==> src/rtl/imem_port_arbiter_if.sv <==
// Bundle of the fetch, loader and RAM-side signals around the instruction-memory port arbiter.
// The slave modport is the arbiter; the master modport is the surrounding CPU/loader/RAM environment.
interface imem_port_arbiter_if;
    logic        fetch_req_i;
    logic [31:0] fetch_addr_i;
    logic        fetch_gnt_o;
    logic [31:0] fetch_instr_o;
    logic        fetch_vld_o;

    logic        load_req_i;
    logic [31:0] load_addr_i;
    logic [31:0] load_data_i;
    logic        load_gnt_o;

    logic [31:0] addr_imem_ram_o;
    logic [31:0] wr_instr_imem_ram_o;
    logic        wr_en_imem_ram_o;
    logic [31:0] read_instr_imem_ram_i;

    modport slave (
        input  fetch_req_i, fetch_addr_i, load_req_i, load_addr_i, load_data_i,
        input  read_instr_imem_ram_i,
        output fetch_gnt_o, fetch_instr_o, fetch_vld_o, load_gnt_o,
        output addr_imem_ram_o, wr_instr_imem_ram_o, wr_en_imem_ram_o
    );

    modport master (
        output fetch_req_i, fetch_addr_i, load_req_i, load_addr_i, load_data_i,
        output read_instr_imem_ram_i,
        input  fetch_gnt_o, fetch_instr_o, fetch_vld_o, load_gnt_o,
        input  addr_imem_ram_o, wr_instr_imem_ram_o, wr_en_imem_ram_o
    );
endinterface

==> src/rtl/imem_port_arbiter.sv <==
// Single-port instruction RAM arbiter between CPU fetch and program loader; grants are
// combinational, fetch data returns one cycle later, loader bursts are capped while a fetch waits.
module imem_port_arbiter #(
    parameter int MAX_LOAD_BURST = 4
) (
    input  logic              clk,
    input  logic              reset,
    imem_port_arbiter_if.slave bus
);
    localparam int CNT_W = $clog2(MAX_LOAD_BURST + 1);
    localparam logic [CNT_W-1:0] BURST_MAX = CNT_W'(MAX_LOAD_BURST);

    localparam logic [1:0] ST_IDLE  = 2'd0;
    localparam logic [1:0] ST_FETCH = 2'd1;
    localparam logic [1:0] ST_LOAD  = 2'd2;

    logic [1:0]       state_q, state_d;
    logic [CNT_W-1:0] burst_q, burst_d;
    logic [31:0]      instr_q, instr_d;
    logic             load_win;
    logic             fetch_gnt;
    logic             load_gnt;

    // Loader wins unless a fetch is waiting and the burst allowance is used up.
    always_comb begin
        load_win  = bus.load_req_i && (!bus.fetch_req_i || (burst_q < BURST_MAX));
        load_gnt  = !reset && load_win;
        fetch_gnt = !reset && bus.fetch_req_i && !load_win;
    end

    always_comb begin
        bus.addr_imem_ram_o     = 32'h0;
        bus.wr_instr_imem_ram_o = 32'h0;
        bus.wr_en_imem_ram_o    = 1'b0;
        if (load_gnt) begin
            bus.addr_imem_ram_o     = bus.load_addr_i & ~32'h3;
            bus.wr_instr_imem_ram_o = bus.load_data_i;
            bus.wr_en_imem_ram_o    = 1'b1;
        end else if (fetch_gnt) begin
            bus.addr_imem_ram_o     = bus.fetch_addr_i & ~32'h3;
        end
    end

    always_comb begin
        state_d = ST_IDLE;
        if (fetch_gnt) begin
            state_d = ST_FETCH;
        end else if (load_gnt) begin
            state_d = ST_LOAD;
        end

        burst_d = burst_q;
        if (!bus.load_req_i || fetch_gnt) begin
            burst_d = '0;
        end else if (load_gnt && bus.fetch_req_i && (burst_q < BURST_MAX)) begin
            burst_d = burst_q + 1'b1;
        end

        instr_d = fetch_gnt ? bus.read_instr_imem_ram_i : instr_q;
    end

    always_ff @(posedge clk or posedge reset) begin
        if (reset) begin
            state_q <= ST_IDLE;
            burst_q <= '0;
            instr_q <= 32'h0;
        end else begin
            state_q <= state_d;
            burst_q <= burst_d;
            instr_q <= instr_d;
        end
    end

    assign bus.fetch_gnt_o   = fetch_gnt;
    assign bus.load_gnt_o    = load_gnt;
    assign bus.fetch_instr_o = instr_q;
    // A fetch granted last cycle is exactly what the FETCH state records.
    assign bus.fetch_vld_o   = (state_q == ST_FETCH);
endmodule

==> src/flat_wrapper.sv <==
// flat-port wrapper written by rule: the top's interface ports become plain ports
module imem_port_arbiter_flat 
#(
    parameter int MAX_LOAD_BURST = 4
)
  (clk, reset, bus_fetch_req_i, bus_fetch_addr_i, bus_load_req_i, bus_load_addr_i, bus_load_data_i, bus_read_instr_imem_ram_i, bus_fetch_gnt_o, bus_fetch_instr_o, bus_fetch_vld_o, bus_load_gnt_o, bus_addr_imem_ram_o, bus_wr_instr_imem_ram_o, bus_wr_en_imem_ram_o);
  imem_port_arbiter_if bus_i ();
  input  logic clk;
  input  logic reset;
  input wire logic [$bits(bus_i.fetch_req_i)-1:0] bus_fetch_req_i;
  input wire logic [$bits(bus_i.fetch_addr_i)-1:0] bus_fetch_addr_i;
  input wire logic [$bits(bus_i.load_req_i)-1:0] bus_load_req_i;
  input wire logic [$bits(bus_i.load_addr_i)-1:0] bus_load_addr_i;
  input wire logic [$bits(bus_i.load_data_i)-1:0] bus_load_data_i;
  input wire logic [$bits(bus_i.read_instr_imem_ram_i)-1:0] bus_read_instr_imem_ram_i;
  output wire logic [$bits(bus_i.fetch_gnt_o)-1:0] bus_fetch_gnt_o;
  output wire logic [$bits(bus_i.fetch_instr_o)-1:0] bus_fetch_instr_o;
  output wire logic [$bits(bus_i.fetch_vld_o)-1:0] bus_fetch_vld_o;
  output wire logic [$bits(bus_i.load_gnt_o)-1:0] bus_load_gnt_o;
  output wire logic [$bits(bus_i.addr_imem_ram_o)-1:0] bus_addr_imem_ram_o;
  output wire logic [$bits(bus_i.wr_instr_imem_ram_o)-1:0] bus_wr_instr_imem_ram_o;
  output wire logic [$bits(bus_i.wr_en_imem_ram_o)-1:0] bus_wr_en_imem_ram_o;
  assign bus_i.fetch_req_i = bus_fetch_req_i;
  assign bus_i.fetch_addr_i = bus_fetch_addr_i;
  assign bus_i.load_req_i = bus_load_req_i;
  assign bus_i.load_addr_i = bus_load_addr_i;
  assign bus_i.load_data_i = bus_load_data_i;
  assign bus_i.read_instr_imem_ram_i = bus_read_instr_imem_ram_i;
  assign bus_fetch_gnt_o = bus_i.fetch_gnt_o;
  assign bus_fetch_instr_o = bus_i.fetch_instr_o;
  assign bus_fetch_vld_o = bus_i.fetch_vld_o;
  assign bus_load_gnt_o = bus_i.load_gnt_o;
  assign bus_addr_imem_ram_o = bus_i.addr_imem_ram_o;
  assign bus_wr_instr_imem_ram_o = bus_i.wr_instr_imem_ram_o;
  assign bus_wr_en_imem_ram_o = bus_i.wr_en_imem_ram_o;
  imem_port_arbiter #(.MAX_LOAD_BURST(MAX_LOAD_BURST)) u_core (.clk(clk), .reset(reset), .bus(bus_i));
endmodule
==> config.mk <==
export PLATFORM = asap7
export DESIGN_NAME = imem_port_arbiter_flat
export DESIGN_NICKNAME = d
export VERILOG_FILES = /design/src/rtl/imem_port_arbiter_if.sv /design/src/rtl/imem_port_arbiter.sv /design/src/flat_wrapper.sv
export SDC_FILE = /design/constraint.sdc
export NUM_CORES = 1
export LEC_CHECK = 0
export ABC_AREA = 1
export BUFFER_PORTS_ARGS = -buffer_cell BUFx4_ASAP7_75t_R
export CAP_MARGIN = 20
export CORE_ASPECT_RATIO = 0.75
export CORE_MARGIN = 1
export CORE_UTILIZATION = 40
export CORNER = BC
export DETAILED_ROUTE_END_ITERATION = 8
export PLACE_DENSITY = 0.88
export SYNTH_ARGS = -nofsm -noshare
export SYNTH_HDL_FRONTEND = slang
export SYNTH_SLANG_ARGS = --single-unit
==> constraint.sdc <==
# times in ps, capacitances in fF
create_clock -name clk -period 300 [get_ports clk]
set_input_delay 90 -clock clk [delete_from_list [all_inputs] [get_ports clk]]
set_output_delay 90 -clock clk [all_outputs]
set_load 5 [all_outputs]
==> load_flow_metrics.sql, run 1 <==
INSERT INTO impl_metrics (metric_group, metric, value, unit) VALUES
('run_status', 'status', 'complete, but fails checks', ''),
('run_status', 'failed_checks', 'setup timing', ''),
('setup_path', 'reg2reg_to', 'u_core.bus.fetch_instr_o[7]$_DFFE_PP0P_', ''),
('placement', 'placement.setup.worst_slack', '-10.8', 'ps'),
('hold_path', 'min_from', 'u_core.bus.fetch_instr_o[13]$_DFFE_PP0P_', ''),
('clock_network', 'cts_buffers', '5', ''),
('synth', 'ys_top_cells_by_count', 'INVx1 (70), OAI21x1 (65), NAND3x1 (63)', ''),
('floorplanning', 'die_height', '10.8', 'um'),
('clock_network', 'hold_buf_count_cts', '0', ''),
('finish', 'final_layout_size_suffix_gt1_share', '55.3', '%'),
('setup_path', 'critPathLaunchType', 'input pin', ''),
('timing', 'timing_worst_slew_pin_value', '108', 'ps'),
('drt', 'routed_len_inst', '1.94', 'um'),
('floorplanning', 'die-area', '148', 'um^2'),
('synth', 'synthDominantCellAreaShare', '34.0', '%'),
('clock_network', 'htree_levels', '2', ''),
('floorplanning', 'chipWidth', '13.7', 'um'),
('timing', 'clock.fmax', '3310', 'MHz'),
('floorplanning', 'initial_utilization', '41.0', '%'),
('synth', 'synth.lib_cells_used.distinct', '15', ''),
('finish', 'final_net_count', '726', ''),
('grt', 'first_pass_grt_wire_length', '1.91', 'mm'),
('synth', 'yosys.cell_count.top_type', 'INVx1', ''),
('synth', 'postSynth.asyncResetShare', '100', '%'),
('grt', 'vias_in_the_first_global_route', '3986', ''),
('synth', 'syn-mean-instance-area', '0.133', 'um^2'),
('synth', 'library_cell_with_the_largest_summed_area_after_synthesis', 'DFFASRHQNx1', ''),
('drt', 'm3_length', '589', 'um'),
('synth', 'synth-seq-cells', '37', ''),
('power', 'power.leakage', '45.3', 'nW'),
('flow_run', 'maxCapViolCount', '0', ''),
('setup_path', 'worst-endpoint-required', '210', 'ps'),
('drt', 'drt-m2-wl', '378', 'um'),
('grt', 'overflow', '0', ''),
('finish', 'area_delta_synth_final', '81.4', '%'),
('hold_path', 'timing.hold.worst.class', 'flip-flop to flip-flop', ''),
('timing', 'setup-violations-final', '1', ''),
('floorplanning', 'core-area', '101', 'um^2'),
('clock_network', 'clock_latency', '40', 'ps'),
('timing', 'worst_slew_margin_rel', '66.1', '%'),
('power', 'power_density', '12200', 'nW/um^2'),
('timing', 'fin_crit_period', '302', 'ps'),
('synth', 'yosysWarnings', '1', ''),
('synth', 'synth_ff_type', 'DFFASRHQNx1', ''),
('clock_network', 'clock_sink_count', '37', ''),
('clock_network', 'cts_tree', 'built', ''),
('placement', 'port_buffers', '225', ''),
('setup_path', 'worstSetupEndpointType', 'primary output', ''),
('drt', 'remaining_drc_errors', '0', ''),
('drt', 'via_per_inst', '5.90', ''),
('floorplanning', 'num_io_pins', '232', ''),
('drt', 'pre_antenna_drt_iters', '2', ''),
('drt', 'vias', '3888', ''),
('timing', 'fin_crit_sh', '101', '%'),
('setup_path', 'timing.reg2reg.setup_slack', '85', 'ps'),
('drt', 'routed_wl', '1.28', 'mm'),
('clock_network', 'clkSlewWorstSetupHoldPaths', '16', 'ps'),
('timing', 'rsz0062_at_grt', 'true', ''),
('drt', 'routed-wl-m4', '208', 'um'),
('hold_path', 'timing.hold.worst_path_depth', '1', ''),
('setup_path', 'reg2regPathDepth', '7', ''),
('floorplanning', 'rows', '32', ''),
('timing', 'timing.clock.skew', '1.44', 'ps'),
('drt', 'antenna_left', '0', ''),
('grt', 'grt_max_degree', '38', ''),
('timing', 'maxSlewViolCount', '0', ''),
('setup_path', 'arrival', '212', 'ps'),
('finish', 'n_antenna_cell', '0', ''),
('setup_path', 'crit_fanout', '7', ''),
('clock_network', 'root_buffer', 'BUFx4', ''),
('timing', 'worst_slack', '-1.97', 'ps');
==> sequential cells by signal, indices dropped and copies added, names as in the netlist <==
signal and flops:
u_core.burst_q 3, u_core.state_q 2, u_core.bus.fetch_instr_o 32
==> worst max-delay path by stage <==
stage | start | depth (start not counted) | slack (ps) | endpoint
after global routing | bus_fetch_req_i | 8 | -7 | bus_addr_imem_ram_o[5]
after global placement | bus_fetch_req_i | 8 | -9 | bus_addr_imem_ram_o[6]
final | bus_fetch_req_i | 8 | -2 | bus_addr_imem_ram_o[5]
after detailed placement | bus_fetch_req_i | 8 | -11 | bus_addr_imem_ram_o[6]
after CTS | bus_fetch_req_i | 8 | -7 | bus_addr_imem_ram_o[6]
after floorplan | bus_fetch_req_i | 6 | 16 | bus_addr_imem_ram_o[10]
==> timing repair <==
action                                  in CTS  in global routing
gates cloned                                 1                  5
gates resized for setup                     11                 77
endpoints found under the setup margin      60                 63
pin swaps                                    0                 10
setup buffers                                1                  7
==> power breakdown <==
part           internal [W]  leakage, nW  switching (W)
clock network     0.0000609        0.625      0.0000626
logic              0.000255         40.5       0.000282
registers          0.000218         4.20      0.0000390
==> cell type report <==
type	instances	area, um^2
fill	456	25.9
tap	64	1.87
inverter	72	3.27
timing repair buffer	265	29.1
tie	39	1.71
multi-input combinational	174	24.1
clock inverter	1	0.0729
clock buffer	7	0.758
sequential	37	14.0
==> critical path, cell delays in order <==
cell and delay, ps:
BUFx12f 10, INVx5 4, OAI21x1 13, BUFx6f 23, BUFx12f 20, NAND3x2 15
OAI21x1 12, BUFx6f 16
==> cells by family (layout without fill, tap and decap cells) <==
| group | count (synthesis) | count (layout) | share of synthesized area [%] |
|---|---|---|---|
| compound gates | 69 | 69 | 19.4 |
| buf+inv | 98 | 345 | 13.0 |
| flops | 37 | 37 | 34.0 |
| other cells | 2 | 39 | 0.212 |
| simple gates | 105 | 105 | 33.4 |
==> stage by stage <==
| stage | total power (W) | instance area [um^2] | util [%] | cells |
|---|---|---|---|---|
| after CTS | 0.000874 | 69.8 | 69.2 | 647 |
| after global placement | 0.000743 | 68.6 | 68.1 | 637 |
| after global routing | 0.000944 | 74.9 | 74.3 | 659 |
| after floorplan | 0.000536 | 42.9 | - | 348 |
| after detailed placement | 0.000750 | 68.6 | 68.1 | 637 |
| final | 0.000917 | 74.9 | 74.3 | 659 |
==> cell usage in the layout (no fill, tap or decap), types with 2 or more instances in the layout <==
cell	netlist	layout
NAND3x2	0	16
NOR2x2	0	2
AOI21x1	3	3
DFFASRHQNx1	37	37
TIEHIx1	1	37
TIELOx1	1	2
INVx1	70	69
NOR2x1	7	5
BUFx12f	0	7
AND2x2	33	33
BUFx6f	0	20
BUFx3	18	21
BUFx4f	1	20
BUFx4	0	201
OAI21x1	65	65
NAND3x1	63	47
==> layer usage <==
metal	vias up	part of all wire [%]	GRT usage [%]
M1	1476	-	-
M2	1953	30	18.5
M3	344	46	19.0
M4	115	16	7.43
M5	0	7.9	4.67
M6	0	0	0
M7	-	0	0
(Power assumes the default switching activity.)
==> run 2: changes to the inputs <==
- SETUP_SLACK_MARGIN: not set -> 30.0
==> run 2 against run 1 <==
Effect of this change:
- cell area is 5.3% higher
- power increased by 4.0%
- the flow still finishes with violations (setup timing)
- clock skew grew 0.75 ps
- largest cell class unchanged
- setup slack worse by 8.9 ps
- largest power group unchanged
- core utilization increased by 3.9 points
- maximum frequency shrank 2.8%
- die area unchanged
- worst hold slack is essentially flat
- clock-buffer cell count fell by 1
- first-iteration DRC count rose by 42%
==> load_flow_metrics.sql, run 2 (same netlist as run 1, synthesis figures left out) <==
INSERT INTO impl_metrics (metric_group, metric, value, unit) VALUES
('timing', 'timing.clock.skew', '2.20', 'ps'),
('power', 'power_switching', '0.000397', 'W'),
('placement', 'port_buffers', '225', ''),
('timing', 'worst_slack', '-10.8', 'ps'),
('flow_run', 'maxCapViolCount', '0', ''),
('floorplanning', 'core-area', '101', 'um^2'),
('power', 'design_power_total', '0.000953', 'W'),
('setup_path', 'timing.critical_path.buf_inv', '5', ''),
('power', 'power_density', '12100', 'nW/um^2'),
('drt', 'detail_route.iter0.violations', '44', ''),
('finish', 'final_net_count', '728', ''),
('clock_network', 'clock_sink_count', '37', ''),
('timing', 'final-hold-violation-count', '0', ''),
('clock_network', 'cts_buffers', '5', ''),
('drt', 'routed-wl-m4', '178', 'um'),
('placement', 'place.detailed.hpwl', '1.02', 'mm'),
('timing', 'clock.fmax', '3220', 'MHz'),
('clock_network', 'clock_latency', '41', 'ps'),
('drt', 'via_per_inst', '6.17', ''),
('timing', 'worst_slew_margin_rel', '69.9', '%'),
('grt', 'grt_max_degree', '38', ''),
('timing', 'rsz0062_at_grt', 'true', ''),
('drt', 'routed_len_inst', '2.19', 'um'),
('power', 'sw_frac_of_total', '41.6', '%'),
('power', 'largest_vdd_supply_drop', '3.64', 'mV'),
('clock_network', 'root_buffer', 'BUFx4', ''),
('setup_path', 'arrival', '221', 'ps'),
('finish', 'final_layout_size_suffix_gt1_share', '54.3', '%'),
('finish', 'n_antenna_cell', '0', ''),
('clock_network', 'clk_path_buf_depth', '2', ''),
('setup_path', 'crit_path_cell_trace', 'BUFx12f > INVx8 > OAI21x1 > NOR2x2 > INVx3 > BUFx6f > OAI21x1 > BUFx6f', ''),
('finish', 'largest_register_ff_count', '32', ''),
('power', 'power.leakage', '51.9', 'nW'),
('drt', 'm3_length', '711', 'um'),
('setup_path', 'critPathLaunchType', 'input pin', ''),
('power', 'power_frac_seq', '27.0', '%'),
('finish', 'final_cell_mix', 'BUFx4 (163), BUFx6f (81), INVx1 (69)', ''),
('placement', 'place_inst', '633', ''),
('setup_path', 'worstSetupEndpointType', 'primary output', ''),
('grt', 'grt.total_usage', '11.4', '%'),
('clock_network', 'htree_levels', '2', ''),
('drt', 'vias', '4078', ''),
('floorplanning', 'initial_utilization', '41.0', '%'),
('drt', 'drt-m2-wl', '445', 'um'),
('floorplanning', 'die_height', '10.8', 'um'),
('clock_network', 'cts_tree', 'built', ''),
('clock_network', 'hold_buf_count_cts', '0', ''),
('finish', 'fill_cell_count', '435', ''),
('grt', 'overflow', '0', ''),
('finish', 'final_common_cell', 'BUFx4', ''),
('drt', 'antenna_left', '0', ''),
('drt', 'pre_antenna_drt_iters', '4', ''),
('power', 'power.clock.fraction', '13.2', '%'),
('power', 'combPwrFrac', '59.7', '%'),
('drt', 'dr.max_layer_used', 'M5', ''),
('setup_path', 'crit_path_category', 'input pin to primary output', ''),
('finish', 'post_layout_nonfiller_instances', '661', ''),
('drt', 'routed_wl', '1.45', 'mm'),
('timing', 'setup-violations-final', '64', ''),
('run_status', 'failed_checks', 'setup timing', ''),
('floorplanning', 'rows', '32', ''),
('hold_path', 'timing.hold.worst.class', 'flip-flop to flip-flop', ''),
('floorplanning', 'num_io_pins', '232', ''),
('setup_path', 'critPathTopFamily', 'buffers and inverters', ''),
('clock_network', 'clkSlewWorstSetupHoldPaths', '18', 'ps'),
('floorplanning', 'die-area', '148', 'um^2'),
('floorplanning', 'chipWidth', '13.7', 'um'),
('grt', 'vias_in_the_first_global_route', '4133', ''),
('timing', 'maxSlewViolCount', '0', ''),
('placement', 'routabilityCongestion', '0.598', ''),
('setup_path', 'crit_slowest_cell', 'NOR2x2', ''),
('grt', 'first_pass_grt_wire_length', '2.13', 'mm'),
('timing', 'fin_crit_period', '311', 'ps'),
('finish', 'area_delta_synth_final', '90.9', '%'),
('timing', 'fin_crit_sh', '104', '%'),
('setup_path', 'timing.critical_path.slowest_cell_delay', '24', 'ps'),
('setup_path', 'worst-endpoint-required', '210', 'ps'),
('power', 'internal-power', '0.000556', 'W'),
('drt', 'remaining_drc_errors', '0', ''),
('placement', 'placement.setup.worst_slack', '-18.3', 'ps'),
('finish', 'post-route-util', '78.2', '%'),
('setup_path', 'crit_fanout', '10', ''),
('run_status', 'status', 'complete, but fails checks', ''),
('timing', 'timing_worst_slew_pin_value', '96.2', 'ps');
[run 2: cell types whose count changed in the layout (fill, tap and decap cells not counted), moves of 18 or more]
cell	delta
AND2x2	-30
AND2x4	+30
BUFx4	-38
BUFx4f	-18
BUFx6f	+61
[run 2: layer usage]
metal	GRT usage [%]	up-vias
M1	-	1487
M2	21.2	2109
M3	22.9	353
M4	6.98	129
M5	5.11	0
M6	0	0
M7	0	-
[run 2: per-stage QoR]
stage,setup TNS (ps),hold WS [ps],cell area (um^2)
finish,-410,37.9,78.8
global route,-666,38.6,78.8
CTS,-36.6,38.2,77.2
detailed placement,-942,38.1,68.4
global placement,-906,37.7,68.4
floorplan,0,36.9,44.0
[run 2: final timing paths]
| check | startpoint | endpoint | slack [ps] | cells after the start |
|---|---|---|---|---|
| setup / recovery | bus_fetch_req_i | bus_addr_imem_ram_o[23] | -11 | 8 |
| hold / removal | u_core.bus.fetch_instr_o[13]$_DFFE_PP0P_ | u_core.bus.fetch_instr_o[13]$_DFFE_PP0P_ | 38 | 1 |
| setup reg to reg | u_core.burst_q[2]$_DFFE_PP0P_ | u_core.bus.fetch_instr_o[20]$_DFFE_PP0P_ | 90 | 7 |
| hold reg to reg | u_core.bus.fetch_instr_o[13]$_DFFE_PP0P_ | u_core.bus.fetch_instr_o[13]$_DFFE_PP0P_ | 38 | 1 |
| max in group asynchronous | reset | u_core.bus.fetch_instr_o[26]$_DFFE_PP0P_ | 184 | 3 |
| min in group asynchronous | reset | u_core.burst_q[0]$_DFFE_PP0P_ | 91 | 3 |
[run 2: worst register-to-register path, stage by stage, from the launching register on]
cell and delay (ps):
DFFASRHQNx1 52, OAI21x1 22, BUFx3 21, BUFx6f 13, NAND2x2 8, INVx2 7
BUFx3 42, OAI21x1 30
[run 2: power groups by stage]
stage                     Sequential, W  Combinational, W  Clock, W
final                          0.000258          0.000569  0.000126
after global routing           0.000261          0.000587  0.000133
after floorplan                0.000258          0.000291         0
after CTS                      0.000258          0.000557  0.000126
after global placement         0.000261          0.000478         0
after detailed placement       0.000262          0.000483         0
[run 2: final cells by class]
| class | instances | area (um^2) | share of cell area [%] |
|---|---|---|---|
| multi-input combinational | 174 | 24.9 | 31.6 |
| clock buffer | 6 | 0.685 | 0.869 |
| tap | 64 | 1.87 | 2.37 |
| inverter | 72 | 3.30 | 4.18 |
| timing repair buffer | 267 | 32.2 | 40.8 |
| tie | 39 | 1.71 | 2.16 |
| sequential | 37 | 14.0 | 17.8 |
| clock inverter | 2 | 0.160 | 0.203 |
[run 2: repair_timing]
| action | in CTS | in global routing |
|---|---|---|
| setup endpoints to repair | 65 | 65 |
| setup buffers | 9 | 2 |
| resized for setup | 175 | 34 |
| pin swaps | 22 | 21 |
| gates cloned | 9 | 0 |
==> run 3: changes to the inputs <==
- CORE_ASPECT_RATIO: 0.75 -> 1.5
- SKIP_CTS_REPAIR_TIMING: not set -> 1
==> run 3 against run 2 <==
Effect of this change:
- the run still ends with setup timing unresolved
- routed wire length decreased by 15%
- die area rose by 0.29%
- combinational power down 3.9%
- sequential share of layout area rose by 0.49 points
- cell count is 3.6% higher
- flip-flop and latch count unchanged
- critical path type unchanged
- critical endpoint is now bus_addr_imem_ram_o[7]
- largest cell class unchanged
==> load_flow_metrics.sql, run 3 (same netlist as run 1, synthesis figures left out) <==
INSERT INTO impl_metrics (metric_group, metric, value, unit) VALUES
('drt', 'routed-wl-m4', '190', 'um'),
('finish', 'final_net_count', '726', ''),
('clock_network', 'htree_levels', '2', ''),
('timing', 'maxSlewViolCount', '0', ''),
('finish', 'n_antenna_cell', '0', ''),
('finish', 'largest_register_ff_count', '32', ''),
('grt', 'first_pass_grt_wire_length', '1.84', 'mm'),
('grt', 'grt.total_usage', '9.53', '%'),
('floorplanning', 'rows', '45', ''),
('timing', 'rsz0062_at_grt', 'true', ''),
('run_status', 'failed_checks', 'setup timing', ''),
('drt', 'remaining_drc_errors', '0', ''),
('drt', 'antenna_left', '0', ''),
('finish', 'final_common_cell', 'BUFx4', ''),
('grt', 'grt_max_degree', '38', ''),
('setup_path', 'arrival', '218', 'ps'),
('clock_network', 'clkSlewWorstSetupHoldPaths', '16', 'ps'),
('power', 'largest_vdd_supply_drop', '3.27', 'mV'),
('setup_path', 'crit_fanout', '6', ''),
('timing', 'setup-violations-final', '55', ''),
('clock_network', 'clock_sink_count', '37', ''),
('grt', 'vias_in_the_first_global_route', '3838', ''),
('clock_network', 'root_buffer', 'BUFx4', ''),
('timing', 'worst_slew_margin_rel', '57.5', '%'),
('finish', 'final_cell_mix', 'BUFx4 (206), INVx1 (69), OAI21x1 (65)', ''),
('floorplanning', 'chipWidth', '10.3', 'um'),
('setup_path', 'worst-endpoint-required', '210', 'ps'),
('timing', 'timing_worst_slew_pin_value', '136', 'ps'),
('drt', 'm3_length', '581', 'um'),
('drt', 'dr.max_layer_used', 'M5', ''),
('clock_network', 'clk_path_buf_depth', '2', ''),
('drt', 'via_per_inst', '5.52', ''),
('placement', 'routabilityCongestion', '0.565', ''),
('hold_path', 'timing.hold.worst.class', 'flip-flop to flip-flop', ''),
('placement', 'placement.setup.worst_slack', '-17.8', 'ps'),
('flow_run', 'maxCapViolCount', '0', ''),
('grt', 'overflow', '0', ''),
('setup_path', 'critical_path.startpoint', 'bus_fetch_req_i', ''),
('timing', 'timing.clock.skew', '2.24', 'ps'),
('hold_path', 'min_from', 'u_core.bus.fetch_instr_o[8]$_DFFE_PP0P_', ''),
('floorplanning', 'die_height', '14.4', 'um'),
('setup_path', 'timing.reg2reg.setup_slack', '96', 'ps'),
('timing', 'clock.fmax', '3240', 'MHz'),
('timing', 'fin_crit_sh', '103', '%'),
('drt', 'routed_wl', '1.23', 'mm'),
('floorplanning', 'num_io_pins', '232', ''),
('floorplanning', 'initial_utilization', '41.1', '%'),
('drt', 'drt-m2-wl', '338', 'um'),
('drt', 'detail_route.iter0.violations', '71', ''),
('clock_network', 'clock_latency', '42', 'ps'),
('clock_network', 'cts_tree', 'built', ''),
('finish', 'final_layout_size_suffix_gt1_share', '55.0', '%'),
('floorplanning', 'core-area', '100', 'um^2'),
('placement', 'place.detailed.hpwl', '1.00', 'mm'),
('setup_path', 'crit_path_category', 'input pin to primary output', ''),
('timing', 'worst_slack', '-8.34', 'ps'),
('power', 'power.leakage', '46.8', 'nW'),
('clock_network', 'cts_buffers', '5', ''),
('timing', 'fin_crit_period', '308', 'ps'),
('setup_path', 'worstReg2RegStart', 'u_core.burst_q[2]$_DFFE_PP0P_', ''),
('timing', 'final-hold-violation-count', '0', ''),
('run_status', 'status', 'complete, but fails checks', ''),
('drt', 'vias', '3783', ''),
('setup_path', 'worstSetupEndpointType', 'primary output', ''),
('power', 'design_power_total', '0.000956', 'W'),
('timing', 'setup-tns-final', '-223', 'ps'),
('drt', 'pre_antenna_drt_iters', '3', ''),
('placement', 'port_buffers', '225', ''),
('finish', 'area_delta_synth_final', '85.7', '%'),
('drt', 'routed_len_inst', '1.79', 'um'),
('floorplanning', 'die-area', '149', 'um^2'),
('setup_path', 'critPathLaunchType', 'input pin', ''),
('power', 'power_density', '12500', 'nW/um^2');
## run 3: cell types whose count changed in the layout (fill, tap and decap cells not counted), moves of 2 or more
cell,change
NAND3x1,-5
NAND3x2,+5
BUFx12,+3
AND2x4,-29
INVx3,-2
BUFx4,+43
AND2x2,+29
BUFx3,+2
BUFx6f,-49
## run 3: critical path, cell delays in order
cell     delay (ps)
BUFx12f          11
INVx8             5
OAI21x1          15
BUFx12           26
BUFx12f          14
BUFx6f           15
NAND3x2          10
OAI21x1          11
BUFx6f           15
## run 3: worst paths after layout
| path | end | depth (start not counted) |
|---|---|---|
| setup / recovery | bus_addr_imem_ram_o[7] | 9 |
| hold / removal | u_core.bus.fetch_instr_o[8]$_DFFE_PP0P_ | 1 |
| setup reg to reg | u_core.burst_q[0]$_DFFE_PP0P_ | 6 |
| hold reg to reg | u_core.bus.fetch_instr_o[8]$_DFFE_PP0P_ | 1 |
| max in group asynchronous | u_core.bus.fetch_instr_o[6]$_DFFE_PP0P_ | 3 |
| min in group asynchronous | u_core.burst_q[0]$_DFFE_PP0P_ | 3 |
## run 3: per-stage QoR
stage / hold slack (ps) / cell area, um^2 / utilization, % / cells
2_1_floorplan: 36.9 / 44.0 / - / 348
3_3_place_gp: 37.9 / 68.4 / 68.1 / 654
3_5_place_dp: 38.1 / 68.4 / 68.1 / 654
4_1_cts: 38.2 / 69.4 / 69.2 / 662
5_1_grt: 39.1 / 76.7 / 76.4 / 685
6_report: 38.0 / 76.7 / 76.4 / 685
## run 3: area by class of cell
cell class,instances,area (um^2)
timing repair buffer,265,30.1
multi-input combinational,174,23.9
clock buffer,7,0.977
tie,39,1.71
fill,484,23.7
tap,90,2.62
inverter,72,3.31
sequential,37,14.0
clock inverter,1,0.0875
## run 3: report_power, final
part	switching [W]	internal, W	total [W]	leakage, nW
Clock	0.0000646	0.0000867	0.000151	0.902
Sequential	0.0000396	0.000218	0.000258	4.20
Combinational	0.000281	0.000267	0.000547	41.7
Total	0.000385	0.000572	0.000956	46.8
## run 3: layer usage
metal / global-route usage (%) / up-vias
M2: 15.6 / 1893
M3: 18.4 / 304
M6: 0 / 0
M1: - / 1478
M7: 0 / -
M5: 5.50 / 0
M4: 7.75 / 108
